[config.mk]
export PLATFORM = asap7
export DESIGN_NAME = writeback_queue
export DESIGN_NICKNAME = d
export VERILOG_FILES = /design/src/rtl/neocore_pkg.sv /design/src/rtl/wbq_pending_tracker.sv /design/src/rtl/writeback_queue.sv
export SDC_FILE = /design/constraint.sdc
export NUM_CORES = 1
export LEC_CHECK = 0
export BUFFER_PORTS_ARGS = -buffer_cell BUFx2_ASAP7_75t_R
export CAP_MARGIN = 20
export CORE_MARGIN = 1
export CORE_UTILIZATION = 38
export CORNER = BC
export DETAILED_ROUTE_END_ITERATION = 8
export MAX_ROUTING_LAYER = M5
export PLACE_DENSITY = 0.63
export SLEW_MARGIN = 20
export SYNTH_ARGS = -nofsm -noshare
export SYNTH_HDL_FRONTEND = slang
export SYNTH_SLANG_ARGS = --single-unit
[constraint.sdc]
# times in ps, capacitances in fF
create_clock -name clk -period 255 [get_ports clk]
set_input_delay 38.25 -clock clk [delete_from_list [all_inputs] [get_ports clk]]
set_output_delay 38.25 -clock clk [all_outputs]
set_load 10 [all_outputs]
[src/rtl/neocore_pkg.sv]
// neocore_pkg: shared types and constants for the neocore pipeline.
// The writeback queue pulls its default depth, write-port count and entry
// layout from here so that decode and writeback agree on them.
package neocore_pkg;

  // Default writeback queue geometry.
  localparam int WBQ_DEPTH_DEFAULT  = 4;
  localparam int NUM_WB_PORTS       = 2;
  localparam int WBQ_ADDR_W_DEFAULT = 4;
  localparam int WBQ_DATA_W_DEFAULT = 16;

  // One queued writeback: destination register and result value.
  typedef struct packed {
    logic [WBQ_ADDR_W_DEFAULT-1:0] rd;
    logic [WBQ_DATA_W_DEFAULT-1:0] data;
  } wbq_entry_t;

  // Number of set bits in a two-bit enable vector, 0..2.
  function automatic logic [1:0] wbq_pop2(input logic [1:0] en);
    return {en[1] & en[0], en[1] ^ en[0]};
  endfunction

endpackage

[src/rtl/wbq_pending_tracker.sv]
// wbq_pending_tracker: builds the per-register pending mask used by decode
// for hazard detection. A bit is set while any valid queue entry targets
// that register. Inputs come straight from the queue's state flops, so the
// mask changes only at clock edges.
module wbq_pending_tracker #(
  parameter int DEPTH  = 4,
  parameter int ADDR_W = 4
) (
  input  logic [DEPTH-1:0]        entry_valid,
  input  logic [DEPTH*ADDR_W-1:0] entry_rd_flat,
  output logic [2**ADDR_W-1:0]    pending_mask
);

  // OR together one-hot(rd) of every valid entry.
  always_comb begin
    pending_mask = '0;
    for (int i = 0; i < DEPTH; i++) begin
      if (entry_valid[i]) begin
        pending_mask[entry_rd_flat[i*ADDR_W +: ADDR_W]] = 1'b1;
      end
    end
  end

endmodule

[src/rtl/writeback_queue.sv]
// writeback_queue: ordered result buffer between the two execution lanes and
// the register file write ports. Up to two results enter per cycle (lane 0
// older than lane 1) and up to two retire per cycle, oldest on port 0.
// When both ports target the same register, port 1 carries the younger value
// and the register file lets port 1 win.
//
// Optional feature: define WRITEBACK_QUEUE_BYPASS_EN to let accepted results
// go straight to the write ports in the same cycle while the queue is empty
// and not stalled. Without it there is no input-to-output combinational path.
module writeback_queue
  import neocore_pkg::*;
#(
  parameter int DEPTH  = WBQ_DEPTH_DEFAULT,
  parameter int DATA_W = WBQ_DATA_W_DEFAULT,
  parameter int ADDR_W = WBQ_ADDR_W_DEFAULT
) (
  input  logic                       clk,
  input  logic                       rst_n,

  input  logic                       res_valid_0,
  input  logic [ADDR_W-1:0]          res_rd_0,
  input  logic [DATA_W-1:0]          res_data_0,
  output logic                       res_ready_0,

  input  logic                       res_valid_1,
  input  logic [ADDR_W-1:0]          res_rd_1,
  input  logic [DATA_W-1:0]          res_data_1,
  output logic                       res_ready_1,

  input  logic                       wb_stall,

  output logic                       rd_we_0,
  output logic [ADDR_W-1:0]          rd_addr_0,
  output logic [DATA_W-1:0]          rd_data_0,

  output logic                       rd_we_1,
  output logic [ADDR_W-1:0]          rd_addr_1,
  output logic [DATA_W-1:0]          rd_data_1,

  output logic [2**ADDR_W-1:0]       pending_mask,
  output logic [$clog2(DEPTH+1)-1:0] count
);

  localparam int PW = $clog2(DEPTH);
  localparam int CW = $clog2(DEPTH+1);

  // Highest occupancy at which each lane can still be accepted.
  localparam logic [CW-1:0] READY0_MAX = CW'(DEPTH - 1);
  localparam logic [CW-1:0] READY1_MAX = CW'(DEPTH - 2);

  // Queue state.
  logic [PW-1:0]     head_q;
  logic [PW-1:0]     tail_q;
  logic [CW-1:0]     count_q;
  logic [DEPTH-1:0]  valid_q;
  logic [ADDR_W-1:0] entry_rd_q   [DEPTH];
  logic [DATA_W-1:0] entry_data_q [DEPTH];

  // Handshake, enqueue and retire controls.
  logic                    fire_0;
  logic                    fire_1;
  logic [NUM_WB_PORTS-1:0] enq;
  logic [NUM_WB_PORTS-1:0] ret;
  logic [1:0]              num_acc;
  logic [1:0]              num_ret;
  logic [PW-1:0]           head_p1;
  logic [PW-1:0]           lane1_idx;
  logic [DEPTH*ADDR_W-1:0] entry_rd_flat;

  // Readiness looks only at the registered occupancy, so a lane is never
  // refused or accepted based on what retires in the same cycle.
  assign res_ready_0 = (count_q <= READY0_MAX);
  assign res_ready_1 = (count_q <= READY1_MAX);

  assign fire_0 = res_valid_0 && res_ready_0;
  assign fire_1 = res_valid_1 && res_ready_1;

`ifdef WRITEBACK_QUEUE_BYPASS_EN
  // An empty, unstalled queue forwards accepted results instead of storing them.
  logic bypass;
  assign bypass = (count_q == '0) && !wb_stall;
  assign enq    = {fire_1 && !bypass, fire_0 && !bypass};
`else
  assign enq    = {fire_1, fire_0};
`endif

  // The two oldest entries retire unless the register file is holding.
  assign ret[0] = (count_q >= CW'(1)) && !wb_stall;
  assign ret[1] = (count_q >= CW'(2)) && !wb_stall;

  assign num_acc = wbq_pop2(enq);
  assign num_ret = wbq_pop2(ret);

  // Pointer arithmetic wraps naturally at DEPTH because PW = log2(DEPTH).
  assign head_p1   = head_q + PW'(1);
  assign lane1_idx = enq[0] ? (tail_q + PW'(1)) : tail_q;

  assign count = count_q;

  // Drive the register file write ports from the head entries, zeroing
  // address and data whenever a port is idle.
  always_comb begin
    rd_we_0   = ret[0];
    rd_addr_0 = ret[0] ? entry_rd_q[head_q]    : '0;
    rd_data_0 = ret[0] ? entry_data_q[head_q]  : '0;
    rd_we_1   = ret[1];
    rd_addr_1 = ret[1] ? entry_rd_q[head_p1]   : '0;
    rd_data_1 = ret[1] ? entry_data_q[head_p1] : '0;
`ifdef WRITEBACK_QUEUE_BYPASS_EN
    if (bypass) begin
      rd_we_0   = fire_0 || fire_1;
      rd_addr_0 = fire_0 ? res_rd_0   : (fire_1 ? res_rd_1   : '0);
      rd_data_0 = fire_0 ? res_data_0 : (fire_1 ? res_data_1 : '0);
      rd_we_1   = fire_0 && fire_1;
      rd_addr_1 = (fire_0 && fire_1) ? res_rd_1   : '0;
      rd_data_1 = (fire_0 && fire_1) ? res_data_1 : '0;
    end
`endif
  end

  // Advance pointers and occupancy, retire head entries and store accepted
  // results in program order. Enqueue slots never overlap live entries
  // because acceptance is bounded by the free space, so clears and sets
  // never collide on the same index.
  always_ff @(posedge clk or negedge rst_n) begin
    if (!rst_n) begin
      head_q  <= '0;
      tail_q  <= '0;
      count_q <= '0;
      valid_q <= '0;
      for (int i = 0; i < DEPTH; i++) begin
        entry_rd_q[i]   <= '0;
        entry_data_q[i] <= '0;
      end
    end else begin
      head_q  <= head_q + PW'(num_ret);
      tail_q  <= tail_q + PW'(num_acc);
      count_q <= count_q + CW'(num_acc) - CW'(num_ret);

      if (ret[0]) begin
        valid_q[head_q] <= 1'b0;
      end
      if (ret[1]) begin
        valid_q[head_p1] <= 1'b0;
      end

      if (enq[0]) begin
        valid_q[tail_q]      <= 1'b1;
        entry_rd_q[tail_q]   <= res_rd_0;
        entry_data_q[tail_q] <= res_data_0;
      end
      if (enq[1]) begin
        valid_q[lane1_idx]      <= 1'b1;
        entry_rd_q[lane1_idx]   <= res_rd_1;
        entry_data_q[lane1_idx] <= res_data_1;
      end
    end
  end

  // Flatten the destination fields for the pending tracker.
  always_comb begin
    entry_rd_flat = '0;
    for (int i = 0; i < DEPTH; i++) begin
      entry_rd_flat[i*ADDR_W +: ADDR_W] = entry_rd_q[i];
    end
  end

  wbq_pending_tracker #(
    .DEPTH  (DEPTH),
    .ADDR_W (ADDR_W)
  ) u_pending_tracker (
    .entry_valid   (valid_q),
    .entry_rd_flat (entry_rd_flat),
    .pending_mask  (pending_mask)
  );

endmodule

---- Word level (Yosys, flattened, before mapping) ----
Cells that the tools add are included.
Widths: inputs -> output; s select.
operators by class
  $add $sub $neg .......................... 6
  reductions and logical operators ........ 15
  bitwise operators ....................... 17
  magnitude comparators ................... 26
  multiplexer cells ....................... 57
operator list
  kind                number
  $mux 16             14
  $bwmux 64           2
  $mux 64             2
  $bmux 16 s2         2
  $demux 16 s2        2
  $mux 4              12
  $or 16x16->16       3
  $bwmux 16           2
  $lt 4x5->1 const B  4
  $bmux 4 s2          2
  $demux 1 s4         4
  $demux 4 s2         2
  $ge 4x1->1 const B  4
  $logic_and 1x1->1   14
  $ge 3x3->1 const B  4
  $lt 2x3->1 const B  4
  $not 2->3           4
  $and 4x4->4         2
  $demux 1 s2         4
  $ge 2x1->1 const B  4
  $mux 1              8
  $not 4->4           2
  $or 4x4->4          2
  $le 3x2->1 const B  2
  other kinds (11)    16
word-level totals
  register bits ........................... 91
  bits of input ports ..................... 45
  output and inout bits ................... 63
  word-level logic and storage cells ...... 133

---- Depth between registers and ports, before layout ----
Gate-level depths: netlist of the first run.
  depth in word-level cells ............... 13
  depth in mapped cells ................... 9
  mapped depth without buffers ............ 8

---- By module ----
A second synthesis of the first run with hierarchy kept.
second synthesis, totals
  cell total of the unflattened synthesis .. 727
  area, all modules ....................... 98.517 sq um
modules (own cells, without submodules)
  module               cells an instance  area each (sq um)  sequential area each (sq um)  instances
  writeback_queue      620                87.043             34.496                        1
  wbq_pending_tracker  107                11.474             0.000                         1

---- Worst setup path after synthesis of the first run ----
Ideal clock, no wire load.
  kind .................................... register -> register
  start ................................... reg count_q[2], in the netlist count[2]
  end ..................................... reg count_q[2], in the netlist count[2]
  arrival ................................. 254.9 ps
  clock period less this slack ............ 269.7 ps
  stages on the path, launching flop included .. 8
  setup slack ............................. -14.7 ps
  data required time ...................... 240.2 ps
  setup time .............................. 14.8 ps
  cell sequence ........................... DFFASRHQNx1 BUFx2 INVx1 OR3x1 FAx1 OA211x2 AO21x1 AO21x1
between the ends
  cells in the longest elaborated chain, start to end .. 5
  elaborated cells on any way between the ends .. 14
RTL lines
  element                                      line                                          text
  start: declaration                           writeback_queue.sv:54                         logic [CW-1:0] count_q;
  start signal: assignment                     writeback_queue.sv:138                        count_q <= count_q + CW'(num_acc) - CW'(num_ret);
  $le 3x2->1, on equally long branches         writeback_queue.sv:73, writeback_queue.sv:72
  $logic_and 1x1->1, on equally long branches  writeback_queue.sv:76, writeback_queue.sv:75
  $xor 1x1->1 or $and 1x1->1 (tied branches)   neocore_pkg.sv:20                             return {en[1] & en[0], en[1] ^ en[0]};
  $add 3x2->3                                  writeback_queue.sv:138
  $sub 3x2->3 (*)                              writeback_queue.sv:138
Every way passes the cells marked *; elsewhere a longest branch is shown, timed or not.

---- Worst setup path after layout of the first run ----
  start ................................... reg head_q[0]
  end ..................................... out rd_data_0[14]
between the ends
  cells in the longest elaborated chain, start to end .. 5
RTL lines
  element                                      line                    text
  start: declaration                           writeback_queue.sv:52   logic [PW-1:0] head_q;
  start signal: assignment                     writeback_queue.sv:136  head_q <= head_q + PW'(num_ret);
  $not 2->3 (implied by the code)              writeback_queue.sv:105  rd_data_0 = ret[0] ? entry_data_q[head_q] : '0;
  $bmux 16 s2                                  writeback_queue.sv:105
  $mux 16 (implied by the code) (2 in series)  writeback_queue.sv:105
  $mux 16                                      writeback_queue.sv:105
  end: declaration                             writeback_queue.sv:34   output logic [DATA_W-1:0] rd_data_0,
Every way passes these cells. The select of a mux whose other input is x is not followed.

==> impl_metrics.py, run 1 <==
metrics = {
    "synth": {
        "synthCells": 680,
        "synth_cell_types": 30,
        "async_flop_share_pct": 100,
        "synth_seq_cells": 91,
        "avgSynthCellArea_um2": 0.136,
        "synthesis.area_um2": 92.8,
        "synth.yosys.warnings": 1,
        "synth-seq-area-share_pct": 37.2,
        "synthFlopType": "DFFASRHQNx1",
    },
    "cells_and_area": {
        "n_fill_cell": 1276,
        "drive_gt1_share_pct": 48.1,
        "seqCellArea_um2": 34.5,
        "area_delta_synth_final_pct": 24.3,
        "layout.nets": 930,
        "fin_util_pct": 48.2,
        "finish.instance_area_um2": 115,
        "diodes": 0,
        "multi_input_comb_area_um2": 50.1,
    },
    "drt": {
        "drc": 0,
        "num_vias": 8044,
        "drtIter0Drc": 347,
        "dr_wl_m4_um": 293,
        "drt-m2-wl_um": 937,
        "via_per_inst": 8.02,
        "routedWlPerCell_um": 2.67,
        "wl_um": 2670,
        "m3_length_um": 1350,
        "ant_nets": 0,
        "drt-pass1-iter-count": 4,
    },
    "placed_design": {
        "gp_congestion": 0.625,
        "dp_slack_ps": 23.2,
        "port_buffers": 107,
        "dp_hpwl_um": 1730,
        "dpl_cell_area_um2": 106,
    },
    "power": {
        "powerDensity_nw_per_um2": 43200,
        "peakVddDrop_mv": 15.7,
        "power_uw": 4980,
        "p_leak_uw": 0.0632,
    },
    "cts": {
        "clkLatencyLatePin_ps": 50,
        "cts_buffers": 9,
        "root_buffer": "BUFx4",
        "cts_tree": "built",
        "clk_pin_slew_ps": 23,
        "clock_path_buffers": 2,
        "h-tree-depth": 3,
        "cts.sinks": 91,
    },
    "sta": {
        "timing.final.ws_setup_ps": 0.228,
        "setup_viol": 0,
        "finalCritPeriodShare_pct": 99.9,
        "slew-limit-headroom_pct": 60.5,
        "fin_skew_ps": 3.92,
        "setup-tns-final_ps": 0,
        "min_period_ps": 255,
        "rsz0062_at_grt": "yes",
        "max_freq_mhz": 3930,
        "tightestPinTransition_ps": 126,
        "final_hold_viol_count": 0,
        "slew_viol_final": 0,
    },
    "run": {
        "max_cap_violations": 0,
    },
    "floorplanning": {
        "core_um2": 239,
        "die_h_um": 17.6,
        "dieWidth_um": 17.6,
        "initial_core_util_pct": 38.8,
        "dieArea_um2": 311,
        "core.rowCount": 57,
        "ios": 108,
    },
    "setup_path": {
        "crit_required_ps": 217,
        "cp_top_family": "compound AO/OA/AOI/OAI gates",
        "crit_path_end_kind": "output port",
        "worstPathCellList": "BUFx4f, OA211x2, OA21x2, BUFx3",
        "critPathSlowestCell": "DFFASRHQNx1",
        "critPathBufInv": 2,
        "start_kind": "flop",
        "cp-startpoint": "head_q[0]",
        "path_max_fanout": 41,
        "worstSetupPathType": "flop to output port",
        "timing.rr.start": "count[1]",
        "arrival_ps": 217,
        "critPathMaxStageDelay_ps": 47,
    },
    "global_routing": {
        "overflow": 0,
        "grt_usage_pct": 13.1,
        "grt_pass1_vias": 7109,
        "grt_max_degree": 43,
        "grt_pass1_wl_um": 3890,
    },
    "run_status": {
        "outcome": "complete, no violations",
    },
    "hold_path": {
        "hold_class": "primary input to flop",
        "worstHoldStart": "res_rd_1[1]",
    },
}
-- layout by cell type (no fill, tap or decap), drive strengths merged, types with 6 or more instances in the layout --
master     count
BUF          175
INV          100
DFFASRHQN     91
TIEHI         91
OA211         82
NAND2         68
AND2          56
AO221         56
OA21          42
AO222         40
AND3          22
AO32          17
AO21          12
AND4           8
XNOR2          6
NOR2           6
-- registers in the layout (all words and copies together) (netlist names) --
| signal | count |
|---|---|
| head_q | 2 |
| entry_rd_flat | 16 |
| tail_q | 2 |
| valid_q | 4 |
| count | 3 |
| entry_data_q | 64 |
-- cell usage after synthesis, types with 5 or more instances --
| cell type | n | area share, % |
|---|---|---|
| AO32x1 | 17 | 2.1 |
| AO221x1 | 56 | 8.8 |
| AO222x2 | 40 | 7.5 |
| AND2x2 | 56 | 5.3 |
| AO21x1 | 11 | 1.0 |
| BUFx3 | 11 | 1.0 |
| OA211x2 | 82 | 10 |
| DFFASRHQNx1 | 91 | 37 |
| NAND2x1 | 67 | 6.3 |
| NOR2x1 | 6 | 0.57 |
| AND3x1 | 22 | 2.1 |
| XNOR2x2 | 6 | 1.0 |
| OR3x1 | 5 | 0.47 |
| BUFx2 | 47 | 3.7 |
| OA21x2 | 42 | 4.6 |
| AND4x1 | 8 | 0.88 |
| INVx1 | 95 | 4.5 |
-- stage by stage --
step,cells,hold WS [ps]
3_3_place_gp,961,47.4
6_report,1003,5.30
2_1_floorplan,770,21.3
4_1_cts,991,4.21
5_1_grt,1003,2.41
3_5_place_dp,961,47.3
-- cell families after synthesis --
logic type	after synthesis	share of synthesized area [%]
DFF	91	37.2
buffers and inverters	156	9.65
other	1	0.0471
and+or+nand+nor	171	16.5
adders and majority gates	2	0.361
xor gates and xnor gates	7	1.21
AOI/OAI and AO/OA	252	35.1
-- routing by layer --
layer / global-route usage (%) / part of all wire (%) / vias up
M2: 23.1 / 35 / 4465
M3: 21.3 / 50 / 620
M7: - / 0 / -
M1: - / - / 2853
M5: 2.72 / 3.5 / 0
M4: 1.85 / 11 / 106
M6: - / 0 / 0
-- worst paths after layout --
check	endpoint	slack, ps	cells after the start
min	entry_rd_flat[9]	5	2
min reg2reg	valid_q[1]	47	2
max	rd_data_0[14]	0.2	4
min in group asynchronous	entry_data_q[27]	9	2
max reg2reg	entry_data_q[27]	21	6
max in group asynchronous	entry_data_q[15]	178	3
-- cell type report --
cell class	instances	area share, %
clock inverters	5	0.367
clock buffers	11	1.15
repair buffers	164	15.2
tie cells	91	3.45
inverters	95	3.63
flip-flops and latches	91	29.9
well taps	114	2.88
multi-input cells	432	43.4
-- where the power goes --
group / internal (µW) / switching (µW) / leakage, µW
clock: 141 / 200 / 0.00138
sequential: 903 / 200 / 0.0104
combinational: 1630 / 1910 / 0.0514
-- what timing repair did --
item	in CTS	in global routing
hold buffers	1	0
hold endpoints to repair	6	0
pin swaps	0	1
endpoints found under the setup margin	47	54
setup buffers	10	8
resized for setup	98	50
cloned	3	5
No activity file was read; power rests on OpenSTA's default activity.
==> run 2, diff against run 1 <==
--- a/config.mk
+++ b/config.mk
@@ -5,6 +5,7 @@
 export SDC_FILE = /design/constraint.sdc
 export NUM_CORES = 1
 export LEC_CHECK = 0
+export ABC_AREA = 1
 export BUFFER_PORTS_ARGS = -buffer_cell BUFx2_ASAP7_75t_R
 export CAP_MARGIN = 20
 export CORE_MARGIN = 1
@@ -12,7 +13,7 @@
 export CORNER = BC
 export DETAILED_ROUTE_END_ITERATION = 8
 export MAX_ROUTING_LAYER = M5
-export PLACE_DENSITY = 0.63
+export PLACE_DENSITY = 0.62
 export SLEW_MARGIN = 20
 export SYNTH_ARGS = -nofsm -noshare
 export SYNTH_HDL_FRONTEND = slang
==> run 2 against run 1 <==
Effect of this change: the flow now finishes with violations (negative setup slack); die area is 17% higher; sequential cell count stayed put; first-iteration DRC count is 57% lower; final area is 12% higher; worst hold slack worse by 2.6 ps; setup slack worse by 0.79 ps; critical path type unchanged.
==> impl_metrics.py, run 2 <==
metrics = {
    "run_status": {
        "outcome": "finished, violations left",
        "violations": "negative setup slack",
    },
    "power": {
        "p_seq_share_pct": 20.2,
        "p_switching_uw": 2680,
        "p_comb_share_pct": 73.0,
        "p_leak_uw": 0.0725,
        "power_frac_clock_pct": 6.8,
        "p_sw_share_pct": 53.0,
        "peakVddDrop_mv": 8.71,
        "p_int_uw": 2380,
        "powerDensity_nw_per_um2": 39200,
    },
    "cts": {
        "cts.sinks": 91,
        "cts_tree": "built",
        "cts_buffers": 9,
        "h-tree-depth": 3,
        "clk_pin_slew_ps": 23,
        "clock_path_buffers": 2,
        "root_buffer": "BUFx4",
        "clkLatencyLatePin_ps": 50,
    },
    "placed_design": {
        "dp_hpwl_um": 1950,
        "dpl_cell_area_um2": 124,
        "gp_congestion": 0.608,
        "dp_slack_ps": 28.1,
        "port_buffers": 107,
    },
    "synth": {
        "yosysMostFrequentCell": "NAND2x1",
        "async_flop_share_pct": 100,
        "synthesis.area_um2": 110,
        "synthCells": 912,
        "avgSynthCellArea_um2": 0.121,
        "synth_common_cells": "NAND2x1 (134), INVx1 (123), DFFASRHQNx1 (91), NOR2x1 (86), AOI21x1 (85)",
        "synthFlopType": "DFFASRHQNx1",
        "synth_cell_types": 25,
        "yosysTopAreaCellShare_pct": 31.2,
        "synth_comb_area_leader": "simple AND/OR/NAND/NOR gates",
        "synth_seq_cells": 91,
        "yosys.area_share.adder_pct": 0.185,
        "synth_area_leader_cell": "DFFASRHQNx1",
        "synth.yosys.warnings": 1,
        "synth-seq-area-share_pct": 31.2,
        "synth_compound_area_share_pct": 28.0,
        "synth_area_leaders": "DFFASRHQNx1 (31%), NAND2x1 (11%), AO22x1 (9.5%)",
        "yosys.area_share.simple_pct": 29.3,
        "synth_xor_area_share_pct": 1.31,
    },
    "sta": {
        "min_period_ps": 256,
        "fin_skew_ps": 3.74,
        "slew-limit-headroom_pct": 70.0,
        "final_hold_viol_count": 0,
        "timing.final.ws_setup_ps": -0.559,
        "finalCritPeriodShare_pct": 100,
        "tightestPinTransition_ps": 96.0,
        "max_freq_mhz": 3910,
        "setup-tns-final_ps": -2.36,
        "setup_viol": 8,
        "rsz0062_at_grt": "yes",
        "slew_viol_final": 0,
    },
    "drt": {
        "routedWlPerCell_um": 2.25,
        "drt-m2-wl_um": 1100,
        "via_per_inst": 6.97,
        "m3_length_um": 1350,
        "num_vias": 8630,
        "wl_um": 2780,
        "dr_wl_m4_um": 251,
        "drtIter0Drc": 150,
        "drc": 0,
        "ant_nets": 0,
        "drt-pass1-iter-count": 4,
    },
    "floorplanning": {
        "dieWidth_um": 19.0,
        "die_h_um": 19.0,
        "dieArea_um2": 363,
        "initial_core_util_pct": 38.8,
        "ios": 108,
        "core_um2": 285,
        "core.rowCount": 62,
    },
    "hold_path": {
        "hold_depth": 3,
        "worstHoldStart": "res_data_1[7]",
        "hold_class": "primary input to flop",
        "hold_end": "entry_data_q[55]",
    },
    "setup_path": {
        "crit_path_end_kind": "output port",
        "worstSetupPathType": "flop to output port",
        "reg2regPathDepth": 10,
        "r2r_slack_ps": 26,
        "r2r_end": "count[2]",
        "path_max_fanout": 21,
        "cp-startpoint": "head_q[1]",
        "arrival_ps": 217,
        "timing.rr.start": "count[0]",
        "start_kind": "flop",
        "crit_required_ps": 217,
    },
    "global_routing": {
        "grt_max_degree": 55,
        "overflow": 0,
        "grt_pass1_vias": 7724,
        "grt_pass1_wl_um": 4240,
        "grt_usage_pct": 12.1,
    },
    "cells_and_area": {
        "final_common_cell": "NAND2x1",
        "largest_reg_flops": 64,
        "area_delta_synth_final_pct": 16.9,
        "diodes": 0,
        "regMostFlops": "entry_data_q",
        "layout.nets": 1155,
        "layout_common_cells": "NAND2x1 (134), INVx1 (115), DFFASRHQNx1 (91), TIEHIx1 (91), BUFx3 (88)",
        "finish.instance_area_um2": 129,
        "drive_gt1_share_pct": 27.6,
    },
    "run": {
        "max_cap_violations": 0,
    },
}
## run 2: cell count changes after synthesis, sizes merged, moves of 47 or more
cell,previous run,this run
AOI21,1,85
NOR2,6,88
OA211,82,0
AO22,0,80
NAND2,68,145
AND3,22,80
AO221,56,0
OAI21,0,47
## run 2: layout make-up
| class | instances | area, µm² |
|---|---|---|
| inverter | 124 | 5.55 |
| multi-input combinational | 631 | 65.3 |
| tie | 91 | 3.98 |
| timing repair buffer | 161 | 14.4 |
| sequential | 91 | 34.5 |
| clock inverter | 4 | 0.379 |
| fill | 1525 | 156 |
| clock buffer | 12 | 1.40 |
| tap | 124 | 3.62 |
## run 2: kinds of logic after synthesis
group,after synthesis
flip-flops,91
AO/OA/AOI/OAI,261
other,1
AND/OR/NAND/NOR,360
buffers and inverters,189
adder cells (fa/ha/maj),1
XOR/XNOR,9
## run 2: power groups by stage
stage	Combinational [µW]	Sequential, µW	Clock (µW)
after global routing	3840	1030	363
after CTS	3610	1020	350
after global placement	3440	1060	0
final	3700	1020	344
after floorplan	2990	1040	0
after detailed placement	3450	1060	0
## run 2: timing repair
item,in CTS,in global routing
hold endpoints to repair,4,0
pin swaps,0,3
gates cloned,0,1
resized for setup,66,39
setup buffers,11,3
hold buffers,2,0
endpoints found under the setup margin,58,56
## run 2: routing by layer
layer  GRT usage [%]  part of all wire, %
M4              2.00                  9.0
M7                 -                    0
M5              2.07                  2.7
M6                 -                    0
M2              22.7                   40
M3              18.5                   49
## run 2: worst max-delay path, cell delays in order (launching register included)
cell	delay, ps
DFFASRHQNx1	45
INVx1	16
NOR2x1	17
BUFx10	23
AO22x1	23
OA21x2	17
BUFx3	20
## run 2: stage by stage
step | instances | utilization [%] | hold slack, ps | total power, µW
2_1_floorplan | 1002 | - | 21.3 | 4030
3_3_place_gp | 1205 | 43.5 | 43.4 | 4500
3_5_place_dp | 1205 | 43.5 | 43.3 | 4510
4_1_cts | 1234 | 44.9 | 2.00 | 4980
5_1_grt | 1238 | 45.4 | 0.0514 | 5240
6_report | 1238 | 45.4 | 2.67 | 5060
## run 2: how the worst max path moves through the flow
stage,slack [ps],depth (start not counted),endpoint
finish,-0.6,6,rd_data_1[6]
global route,-8,6,rd_data_0[9]
CTS,-0.8,6,rd_data_0[14]
detailed placement,28,9,count[2]
global placement,30,5,rd_data_1[9]
floorplan,1,6,rd_addr_0[0]
==> run 3, diff against run 2 <==
--- a/config.mk
+++ b/config.mk
@@ -17,4 +17,6 @@
 export SLEW_MARGIN = 20
 export SYNTH_ARGS = -nofsm -noshare
 export SYNTH_HDL_FRONTEND = slang
+export SYNTH_HIERARCHICAL = 1
+export SYNTH_MINIMUM_KEEP_SIZE = 0
 export SYNTH_SLANG_ARGS = --single-unit
==> run 3 against run 2 <==
Effect of this change: the run still ends with negative setup slack unresolved; routed wire length grew 8.3%; register-to-register slack lost 6 ps; via count grew 2.9%; power grew 11%; largest cell class unchanged.
==> impl_metrics.py, run 3 <==
metrics = {
    "cells_and_area": {
        "largest_reg_flops": 64,
        "layout_common_cells": "NOR2x1 (147), NAND2x1 (137), INVx1 (103)",
        "layout.nets": 1206,
        "drive_gt1_share_pct": 33.4,
        "finish.instance_area_um2": 140,
        "final_common_cell": "NOR2x1",
        "regMostFlops": "entry_data_q",
        "diodes": 0,
        "n_fill_cell": 1607,
        "area_delta_synth_final_pct": 19.8,
    },
    "synth": {
        "synth_compound_area_share_pct": 26.5,
        "synth_seq_cells": 91,
        "synth_area_leader_cell": "DFFASRHQNx1",
        "synth.yosys.warnings": 33,
        "synth-seq-area-share_pct": 29.5,
        "yosysMostFrequentCell": "NOR2x1",
        "synthesis.area_um2": 117,
        "avgSynthCellArea_um2": 0.124,
        "synth_comb_area_leader": "simple AND/OR/NAND/NOR gates",
        "yosys.area_share.adder_pct": 0.175,
        "synthCells": 946,
        "synth_common_cells": "NOR2x1 (151), NAND2x1 (140), INVx1 (127), DFFASRHQNx1 (91), AOI21x1 (84)",
        "async_flop_share_pct": 100,
        "yosysTopAreaCellShare_pct": 29.5,
        "synth_xor_area_share_pct": 1.24,
        "synth_cell_types": 27,
        "synthFlopType": "DFFASRHQNx1",
        "synth_area_leaders": "DFFASRHQNx1 (30%), NOR2x1 (11%), NAND2x1 (10%)",
        "yosys.area_share.simple_pct": 32.5,
    },
    "power": {
        "power_uw": 5620,
        "p_switching_uw": 3000,
        "p_leak_uw": 0.0807,
        "p_sw_share_pct": 53.3,
        "powerDensity_nw_per_um2": 40100,
        "peakVddDrop_mv": 8.27,
        "power_frac_clock_pct": 6.3,
        "p_comb_share_pct": 75.7,
        "p_int_uw": 2620,
        "p_seq_share_pct": 18.1,
    },
    "setup_path": {
        "path_max_fanout": 10,
        "path_common_cell": "BUFx3",
        "worstSetupPathType": "flop to output port",
        "critPathBufInv": 4,
        "start_kind": "flop",
        "arrival_ps": 221,
        "cp_top_family": "buffers and inverters",
        "critPathMaxStageDelay_ps": 46,
        "worstPathCellList": "BUFx3, BUFx3, NOR2x2, BUFx4f, AO22x1, OA21x2, BUFx6f",
        "crit_path_end_kind": "output port",
        "critPathSlowestCell": "DFFASRHQNx1",
        "crit_required_ps": 217,
    },
    "drt": {
        "drt-pass1-iter-count": 3,
        "wl_um": 3010,
        "drc": 0,
        "routedWlPerCell_um": 2.33,
        "via_per_inst": 6.87,
        "num_vias": 8881,
        "ant_nets": 0,
        "drtIter0Drc": 71,
        "dr_wl_m4_um": 284,
        "drt-m2-wl_um": 1200,
        "m3_length_um": 1470,
    },
    "sta": {
        "tightestPinTransition_ps": 128,
        "fin_skew_ps": 3.24,
        "setup_viol": 39,
        "finalCritPeriodShare_pct": 102,
        "slew-limit-headroom_pct": 60.0,
        "final_hold_viol_count": 0,
        "whs_ps": 3.32,
        "slew_viol_final": 0,
        "timing.final.ws_setup_ps": -4.72,
        "min_period_ps": 260,
        "rsz0062_at_grt": "yes",
        "max_freq_mhz": 3850,
    },
    "floorplanning": {
        "dieArea_um2": 382,
        "die_h_um": 19.5,
        "core_um2": 302,
        "dieWidth_um": 19.5,
        "ios": 108,
        "initial_core_util_pct": 38.7,
        "core.rowCount": 64,
    },
    "placed_design": {
        "dp_slack_ps": 23.7,
        "gp_congestion": 0.573,
        "dp_hpwl_um": 1950,
        "dpl_cell_area_um2": 130,
        "port_buffers": 107,
    },
    "global_routing": {
        "grt_usage_pct": 12.4,
        "grt_pass1_vias": 7920,
        "grt_max_degree": 56,
        "overflow": 0,
        "grt_pass1_wl_um": 4520,
    },
    "cts": {
        "cts_buffers": 9,
        "root_buffer": "BUFx4",
        "h-tree-depth": 3,
        "cts.sinks": 91,
        "clock_path_buffers": 2,
        "clkLatencyLatePin_ps": 49,
        "clk_pin_slew_ps": 22,
        "cts_tree": "built",
    },
    "run_status": {
        "outcome": "finished, violations left",
        "violations": "negative setup slack",
    },
    "run": {
        "max_cap_violations": 0,
    },
    "hold_path": {
        "hold_class": "primary input to flop",
    },
}
-- run 3: repair_timing --
action,in CTS,in global routing
gates cloned,8,2
hold buffers,0,1
endpoints found under the hold margin,0,7
setup buffers,10,9
gates resized for setup,168,38
pin swaps,2,4
endpoints found under the setup margin,57,56
-- run 3: cells by family after synthesis --
logic type,after synthesis
buffers and inverters,198
and+or+nand+nor,385
other,1
xor gates and xnor gates,9
DFF,91
adders and majority gates,1
AOI/OAI and AO/OA,261
-- run 3: worst register-to-register path, delay by kind of cell (launching register included) --
family	cells	stage delay [ps]
AND/OR/NAND/NOR	4	68
buffers and inverters	3	64
AO/OA/AOI/OAI	1	14
XOR/XNOR	1	33
flip-flops	1	44
-- run 3: layer usage --
metal / vias to the layer above / global-route usage (%) / share of wire [%]
M1: 3334 / - / -
M2: 4937 / 23.1 / 40
M3: 542 / 19.3 / 49
M4: 68 / 2.41 / 9.4
M5: 0 / 1.50 / 2.2
M6: 0 / - / 0
M7: - / - / 0
-- run 3: metrics by stage --
step	std cells	TNS (ps)	utilization, %
finish	1293	-81.3	46.3
global route	1293	-345	46.3
CTS	1281	-46.9	45.6
detailed placement	1247	0	43.1
global placement	1247	0	43.1
floorplan	1036	0	-
-- run 3: power by group through the flow --
| stage | Clock (µW) | Combinational, µW | Sequential, µW |
|---|---|---|---|
| after floorplan | 0 | 3270 | 1030 |
| after global routing | 370 | 4410 | 1030 |
| final | 352 | 4250 | 1010 |
| after CTS | 355 | 4130 | 1010 |
| after detailed placement | 0 | 3720 | 1030 |
| after global placement | 0 | 3710 | 1030 |
-- run 3: final cells by class --
| cell class | instances | area, µm² | share of cell area, % |
|---|---|---|---|
| Clock buffer | 14 | 1.65 | 1.18 |
| Inverter | 143 | 7.01 | 5.01 |
| Timing Repair Buffer | 164 | 16.9 | 12.1 |
| Tap cell | 128 | 3.73 | 2.67 |
| Clock inverter | 2 | 0.190 | 0.135 |
| Tie cell | 91 | 3.98 | 2.84 |
| Sequential cell | 91 | 34.5 | 24.6 |
| Multi-Input combinational cell | 660 | 72.1 | 51.5 |
-- run 3: worst paths after layout --
path,slack [ps],endpoint,from,cells after the start
max reg2reg,20,entry_data_q[22],count[2],9
min reg2reg,47,entry_data_q[47],entry_data_q[47],3
max in group asynchronous,201,entry_data_q[36],rst_n,3
min,3,entry_data_q[56],res_data_1[8],3
max,-5,rd_data_0[12],head_q[1],7
min in group asynchronous,9,entry_data_q[29],rst_n,3
